$ cat config.mk
export PLATFORM = asap7
export DESIGN_NAME = ram_s1p1c_arb2
export DESIGN_NICKNAME = d
export VERILOG_FILES = /design/src/rtl/ram_s1p1c_arb2.sv
export SDC_FILE = /design/constraint.sdc
export NUM_CORES = 1
export LEC_CHECK = 0
export BUFFER_PORTS_ARGS = -buffer_cell BUFx2_ASAP7_75t_R
export CAP_MARGIN = 40
export CORE_MARGIN = 2
export CORE_UTILIZATION = 45
export CORNER = WC
export DETAILED_ROUTE_END_ITERATION = 8
export PLACE_DENSITY = 0.81
export REMOVE_ABC_BUFFERS = 1
export SLEW_MARGIN = 10
export SYNTH_ARGS = -nofsm -noshare
export SYNTH_HDL_FRONTEND = slang
export SYNTH_SLANG_ARGS = --single-unit
$ cat constraint.sdc
# times in ps, capacitances in fF
create_clock -name clk_i -period 700 [get_ports clk_i]
set_clock_uncertainty 5 [all_clocks]
set_input_delay 140 -clock clk_i [delete_from_list [all_inputs] [get_ports clk_i]]
set_output_delay 140 -clock clk_i [all_outputs]
set_load 0.5 [all_outputs]
$ cat src/rtl/ram_s1p1c_arb2.sv
// ram_s1p1c_arb2
//   Front-end controller for a single-port RAM with 1-cycle read latency,
//   shared by two requesters.
//
//   Round-robin arbitration grants at most one access per cycle, so the RAM
//   only ever sees one master. Read data is steered back to the requester
//   that issued the read. A clear sequencer writes CLEAR_VALUE to every
//   address after reset (when CLEAR_ON_RESET=1) and whenever clear_i is
//   pulsed while serving.
//
// Ports
//   clk_i        clock, all logic on the rising edge
//   rst_i        synchronous active-high reset
//   clear_i      1-cycle pulse, starts a clear (only honoured while serving)
//   busy_o       1 while the clear sequencer owns the RAM
//   req_valid_i  per-requester access request
//   req_ready_o  per-requester grant
//   req_we_i     per-requester write enable (0 = read)
//   req_addr_i   per-requester address
//   req_data_i   per-requester write data
//   rsp_valid_o  registered one-hot read-response strobe
//   rsp_data_o   read data, valid whenever a rsp_valid_o bit is set
//   ram_we_o     RAM write enable
//   ram_addr_o   RAM address
//   ram_data_o   RAM write data
//   ram_data_i   RAM read data (arrives one cycle after the address)
//   dbg_state    current FSM state: 0 = CLEAR, 1 = SERVE
//
// Handshake: a request from requester g is accepted in the cycle where
// req_valid_i[g] and req_ready_o[g] are both 1. A requester may drop
// req_valid_i before it is granted. Responses carry no backpressure; the
// requester must accept rsp_valid_o in the cycle it is asserted.

`timescale 1ns/1ps

module ram_s1p1c_arb2 #(
   parameter int                     WORD_WIDTH     = 8,
   parameter int                     WORD_COUNT     = 256,
   parameter bit                     CLEAR_ON_RESET = 1'b1,
   parameter logic [WORD_WIDTH-1:0]  CLEAR_VALUE    = '0,
   localparam int                    ADDR_WIDTH     = (WORD_COUNT > 1) ? $clog2(WORD_COUNT) : 1
) (
   input  logic                             clk_i,
   input  logic                             rst_i,
   input  logic                             clear_i,
   output logic                             busy_o,
   input  logic [1:0]                       req_valid_i,
   output logic [1:0]                       req_ready_o,
   input  logic [1:0]                       req_we_i,
   input  logic [1:0][ADDR_WIDTH-1:0]       req_addr_i,
   input  logic [1:0][WORD_WIDTH-1:0]       req_data_i,
   output logic [1:0]                       rsp_valid_o,
   output logic [WORD_WIDTH-1:0]            rsp_data_o,
   output logic                             ram_we_o,
   output logic [ADDR_WIDTH-1:0]            ram_addr_o,
   output logic [WORD_WIDTH-1:0]            ram_data_o,
   input  logic [WORD_WIDTH-1:0]            ram_data_i,
   output logic                             dbg_state
);

   typedef enum logic {
      ST_CLEAR = 1'b0,
      ST_SERVE = 1'b1
   } state_t;

   localparam state_t RESET_STATE = CLEAR_ON_RESET ? ST_CLEAR : ST_SERVE;
   localparam logic [ADDR_WIDTH-1:0] CLR_LAST = ADDR_WIDTH'(WORD_COUNT - 1);

   state_t                  state_q;
   state_t                  state_d;
   logic [ADDR_WIDTH-1:0]   clr_cnt_q;
   logic [ADDR_WIDTH-1:0]   clr_cnt_d;
   logic                    rr_ptr_q;
   logic [1:0]              rsp_valid_q;
   logic [1:0]              rsp_valid_d;

   logic                    grant_any;
   logic                    grant_idx;
   logic                    clr_last;
   logic                    ram_we_raw;

   assign clr_last = (clr_cnt_q == CLR_LAST);

   // ------------------------------------------------------------------
   // FSM: state register
   // ------------------------------------------------------------------
   always_ff @(posedge clk_i) begin
      if (rst_i) begin
         state_q <= RESET_STATE;
      end else begin
         state_q <= state_d;
      end
   end

   // ------------------------------------------------------------------
   // FSM: next-state logic
   // ------------------------------------------------------------------
   always_comb begin
      state_d = state_q;
      case (state_q)
         ST_CLEAR: begin
            // clear_i is deliberately not looked at here: a running clear
            // simply finishes.
            if (clr_last) begin
               state_d = ST_SERVE;
            end
         end
         ST_SERVE: begin
            if (clear_i) begin
               state_d = ST_CLEAR;
            end
         end
         default: state_d = RESET_STATE;
      endcase
   end

   // ------------------------------------------------------------------
   // Arbitration. Only active while serving and no clear is being
   // requested; clear_i wins over both requesters in its pulse cycle.
   // With both requesters valid, rr_ptr picks the winner; a lone
   // requester always wins regardless of rr_ptr.
   // ------------------------------------------------------------------
   always_comb begin
      grant_any = 1'b0;
      grant_idx = 1'b0;
      if ((state_q == ST_SERVE) && !clear_i) begin
         if (req_valid_i[0] && req_valid_i[1]) begin
            grant_any = 1'b1;
            grant_idx = rr_ptr_q;
         end else if (req_valid_i[0]) begin
            grant_any = 1'b1;
            grant_idx = 1'b0;
         end else if (req_valid_i[1]) begin
            grant_any = 1'b1;
            grant_idx = 1'b1;
         end
      end
   end

   // ------------------------------------------------------------------
   // FSM: output logic (RAM port mux, grants, busy)
   // ------------------------------------------------------------------
   always_comb begin
      busy_o      = 1'b0;
      req_ready_o = 2'b00;
      ram_we_raw  = 1'b0;
      ram_addr_o  = '0;
      ram_data_o  = '0;
      case (state_q)
         ST_CLEAR: begin
            busy_o     = 1'b1;
            ram_we_raw = 1'b1;
            ram_addr_o = clr_cnt_q;
            ram_data_o = CLEAR_VALUE;
         end
         ST_SERVE: begin
            if (grant_any) begin
               req_ready_o[grant_idx] = 1'b1;
               ram_we_raw             = req_we_i[grant_idx];
               ram_addr_o             = req_addr_i[grant_idx];
               ram_data_o             = req_data_i[grant_idx];
            end
         end
         default: begin
            busy_o = 1'b0;
         end
      endcase
   end

   // The RAM must never be written while reset is held, even in the
   // cycle where the FSM still sits in CLEAR from the previous reset edge.
   assign ram_we_o = ram_we_raw & ~rst_i;

   // ------------------------------------------------------------------
   // Clear counter and response strobe next values
   // ------------------------------------------------------------------
   always_comb begin
      clr_cnt_d = clr_cnt_q;
      if (state_q == ST_CLEAR) begin
         clr_cnt_d = clr_last ? '0 : clr_cnt_q + 1'b1;
      end
   end

   // A granted read produces a one-hot strobe for the issuing requester
   // one cycle later, aligned with the RAM's registered read data.
   always_comb begin
      rsp_valid_d = 2'b00;
      if (grant_any && !req_we_i[grant_idx]) begin
         rsp_valid_d[grant_idx] = 1'b1;
      end
   end

   // ------------------------------------------------------------------
   // Datapath registers. Reset drops any response that was about to be
   // presented and restarts a running clear from address 0.
   // ------------------------------------------------------------------
   always_ff @(posedge clk_i) begin
      if (rst_i) begin
         clr_cnt_q   <= '0;
         rr_ptr_q    <= 1'b0;
         rsp_valid_q <= 2'b00;
      end else begin
         clr_cnt_q   <= clr_cnt_d;
         rsp_valid_q <= rsp_valid_d;
         // The loser of this cycle gets priority next time both compete.
         if (grant_any) begin
            rr_ptr_q <= ~grant_idx;
         end
      end
   end

   assign rsp_valid_o = rsp_valid_q;
   // The RAM read data register already provides the 1-cycle alignment.
   assign rsp_data_o  = ram_data_i;
   assign dbg_state   = (state_q == ST_SERVE);

   // ------------------------------------------------------------------
   // Structural properties
   // ------------------------------------------------------------------
   a_ready_onehot : assert property (@(posedge clk_i) disable iff (rst_i)
      $onehot0(req_ready_o));

   a_rsp_onehot : assert property (@(posedge clk_i) disable iff (rst_i)
      $onehot0(rsp_valid_o));

   a_ready_needs_valid : assert property (@(posedge clk_i) disable iff (rst_i)
      (req_ready_o & ~req_valid_i) == 2'b00);

   a_no_grant_in_clear : assert property (@(posedge clk_i) disable iff (rst_i)
      (state_q == ST_CLEAR) |-> (req_ready_o == 2'b00));

endmodule
==> run metrics <==
vias post-DR=approximately 1300; grt ovf=0; VDD IR-drop max=roughly 1.5 mV; CP Launch Point=req_valid_i[1]; post-CTS resize count=0; Finished Layout Cells=between 200 and 250; minimum clock period after layout=roughly 580 ps; DP Cell Count=208; placer congestion estimate=about 0.58; CP endpoint=ram_addr_o[5]; Placeable Area=around 28 µm²; register area share after synthesis=between 20% and 30%; vias in the first global route=about 1300; M3 Routed Length=159 µm; pwr dens=approximately 1700 nW/µm²; setup bufs post-CTS=0; CTS tree=done; Syn. warnings=1; nets=222; # fillers=between 150 and 200; Setup WS post-layout=120 ps; Final HPWL DP=around 360 µm; Root Buffer=BUFx2; First DRT Iteration DRCs=15; max-slew violation count=0; worst endpoint required time=555 ps; CP endpoint kind=primary output; clock sinks=12; Slew HR=53.8%; wire length on M2=between 100 and 150 µm; H-tree Lvls=1; Pre-antenna DRT Iters=3; Antenna Nets Post-Route=0; synthesized instance count=128; Die Wd=9.54 µm; Yosys reg bits=12; Via density=just over 6; status=finished clean; clock transition at the registers of the reported paths=~32 ps; ys async rst share=0%; Most used DFF post-synth=DFFHQNx1; final hold vios=0; IO buf count=61; CP Launch Type=input port; ANT cells=0; pin count of the biggest net entering global routing=23; RR Startpoint=dbg_state$_SDFF_PP0_; initial core utilization=approximately 50%; Post-Syn Area=13.8 µm²; row count=19; Max Clock Freq=1720 MHz; Worst-Margin Slew=~150 ps; RSZ-0062 raised after global routing=false; routed len/inst=1.94 µm; Syn Area/Cell=around 0.11 µm²; worst min path class=input port to flip-flop; DRC=0; first-pass GRT wire length=roughly 630 µm; number of max-cap violations=0; Worst EP arrival=~440 ps; P_leak=about 0.27 µW; GRT Total Usage=5.45%; Ports=just under 80; Setup violations, final=0; R2R cell count=5; CP max FO=16; Reg2Reg Capture Point=clr_cnt_q[6]$_SDFFE_PP0N_; period utilization=82.9%; clock latency at the later pin of the worst-skew pair=59 ps; die area=91.0 µm²; DR WL M4=96 µm; hold_buf cts=0; DRT Wirelength=around 410 µm; CP Class=input port to primary output; reg2reg setup slack=roughly 320 ps; Unique masters post-synth=24; CTS max path bufs=2; Num CTS Buffers=3; Die Y-Extent=9.54 µm; setup tns final=0 ps; fraction of layout instances using a drive strength above 1=60.1%; pre-CTS WS=about 120 ps; Area growth, synth to finish=31.0%
-- power breakdown --
part	total (µW)	leakage [µW]	internal (µW)	switching [µW]
Clock	8.38	0.00283	3.44	4.94
Combinational	6.50	0.232	3.85	2.42
Sequential	16.6	0.0309	16.3	0.312
Total	31.5	0.265	23.6	7.67
-- how the worst min path moves through the flow --
| stage | startpoint | endpoint | slack, ps | cells past startpoint |
|---|---|---|---|---|
| after detailed placement | clr_cnt_q[7]$_SDFFE_PP0N_ | dbg_state$_SDFF_PP0_ | 98 | 2 |
| final | rst_i | dbg_state$_SDFF_PP0_ | 90 | 2 |
| after global placement | clr_cnt_q[7]$_SDFFE_PP0N_ | dbg_state$_SDFF_PP0_ | 98 | 2 |
| after global routing | rst_i | dbg_state$_SDFF_PP0_ | 88 | 2 |
| after CTS | rst_i | dbg_state$_SDFF_PP0_ | 90 | 2 |
| after floorplan | clr_cnt_q[2]$_SDFFE_PP0N_ | clr_cnt_q[2]$_SDFFE_PP0N_ | 94 | 2 |
-- cells by family after synthesis --
kind of cell / synth area share, %
DFF: 25.3
and+or+nand+nor: 22.4
AOI/OAI and AO/OA: 31.8
xor gates and xnor gates: 3.59
buffers and inverters: 16.9
-- registers in the layout, indices dropped and copies added, names as in the netlist --
name,flops
clr_cnt_q,8
rr_ptr_q,1
dbg_state,1
rsp_valid_o,2
-- Yosys cell counts, types with 2 or more instances --
| master | count | area (µm²) |
|---|---|---|
| AND2x2 | 5 | 0.437 |
| AND3x1 | 5 | 0.437 |
| AND4x1 | 3 | 0.306 |
| AO21x1 | 9 | 0.787 |
| AO32x1 | 4 | 0.467 |
| BUFx2 | 17 | 1.24 |
| BUFx3 | 2 | 0.175 |
| DFFHQNx1 | 12 | 3.50 |
| INVx1 | 16 | 0.700 |
| NAND2x1 | 2 | 0.175 |
| NOR2x1 | 2 | 0.175 |
| OA211x2 | 5 | 0.583 |
| OA21x2 | 19 | 1.94 |
| OAI21x1 | 3 | 0.350 |
| OR2x2 | 6 | 0.525 |
| OR3x1 | 8 | 0.700 |
| OR5x1 | 2 | 0.233 |
| XNOR2x2 | 2 | 0.321 |
-- cell usage in the layout, fill, tap and decap left out, drive strengths merged, types with 3 or more instances in the layout --
cell	Yosys	routed
AND2	5	5
BUF	20	65
OA211	5	5
AO21	9	9
INV	17	17
AND4	3	3
AO32	4	4
OR3	9	9
OAI21	3	3
OA21	19	19
DFFHQN	12	12
OR2	6	6
XNOR2	3	3
AND3	5	5
-- worst max-delay path: stages --
cell     delay, ps
BUFx2           35
INVx1           37
OR3x2           70
INVx3           32
OA211x2         54
AO21x1          35
BUFx2           29
-- layout make-up --
type                    instances  area (µm²)  share of cell area, %
inverters                      17       0.773                   4.27
clock buffers                   3       0.219                   1.21
multi-input cells              79        7.98                   44.1
repair buffers                 62        4.52                   25.0
well taps                      38        1.11                   6.12
flip-flops and latches         12        3.50                   19.3
-- metrics by stage --
stage | hold WS, ps | instance area, µm² | utilization (%) | total power (µW)
after floorplan | 93.7 | 12.2 | - | 19.9
after global placement | 98.1 | 17.9 | 63.9 | 23.7
after detailed placement | 98.4 | 17.9 | 63.9 | 23.8
after CTS | 90.1 | 18.1 | 64.7 | 31.7
after global routing | 88.0 | 18.1 | 64.7 | 32.5
final | 90.2 | 18.1 | 64.7 | 31.5
-- layer usage --
| metal | vias to the layer above | part of all wire (%) | global-route usage, % |
|---|---|---|---|
| M1 | 518 | - | - |
| M2 | 625 | 30 | 9.39 |
| M3 | 107 | 39 | 9.14 |
| M4 | 30 | 23 | 6.39 |
| M5 | 8 | 6.6 | 1.97 |
| M6 | 0 | 0.73 | 0.687 |
| M7 | - | 0 | 0 |
Note: power is estimated with default switching activity, not from simulation.
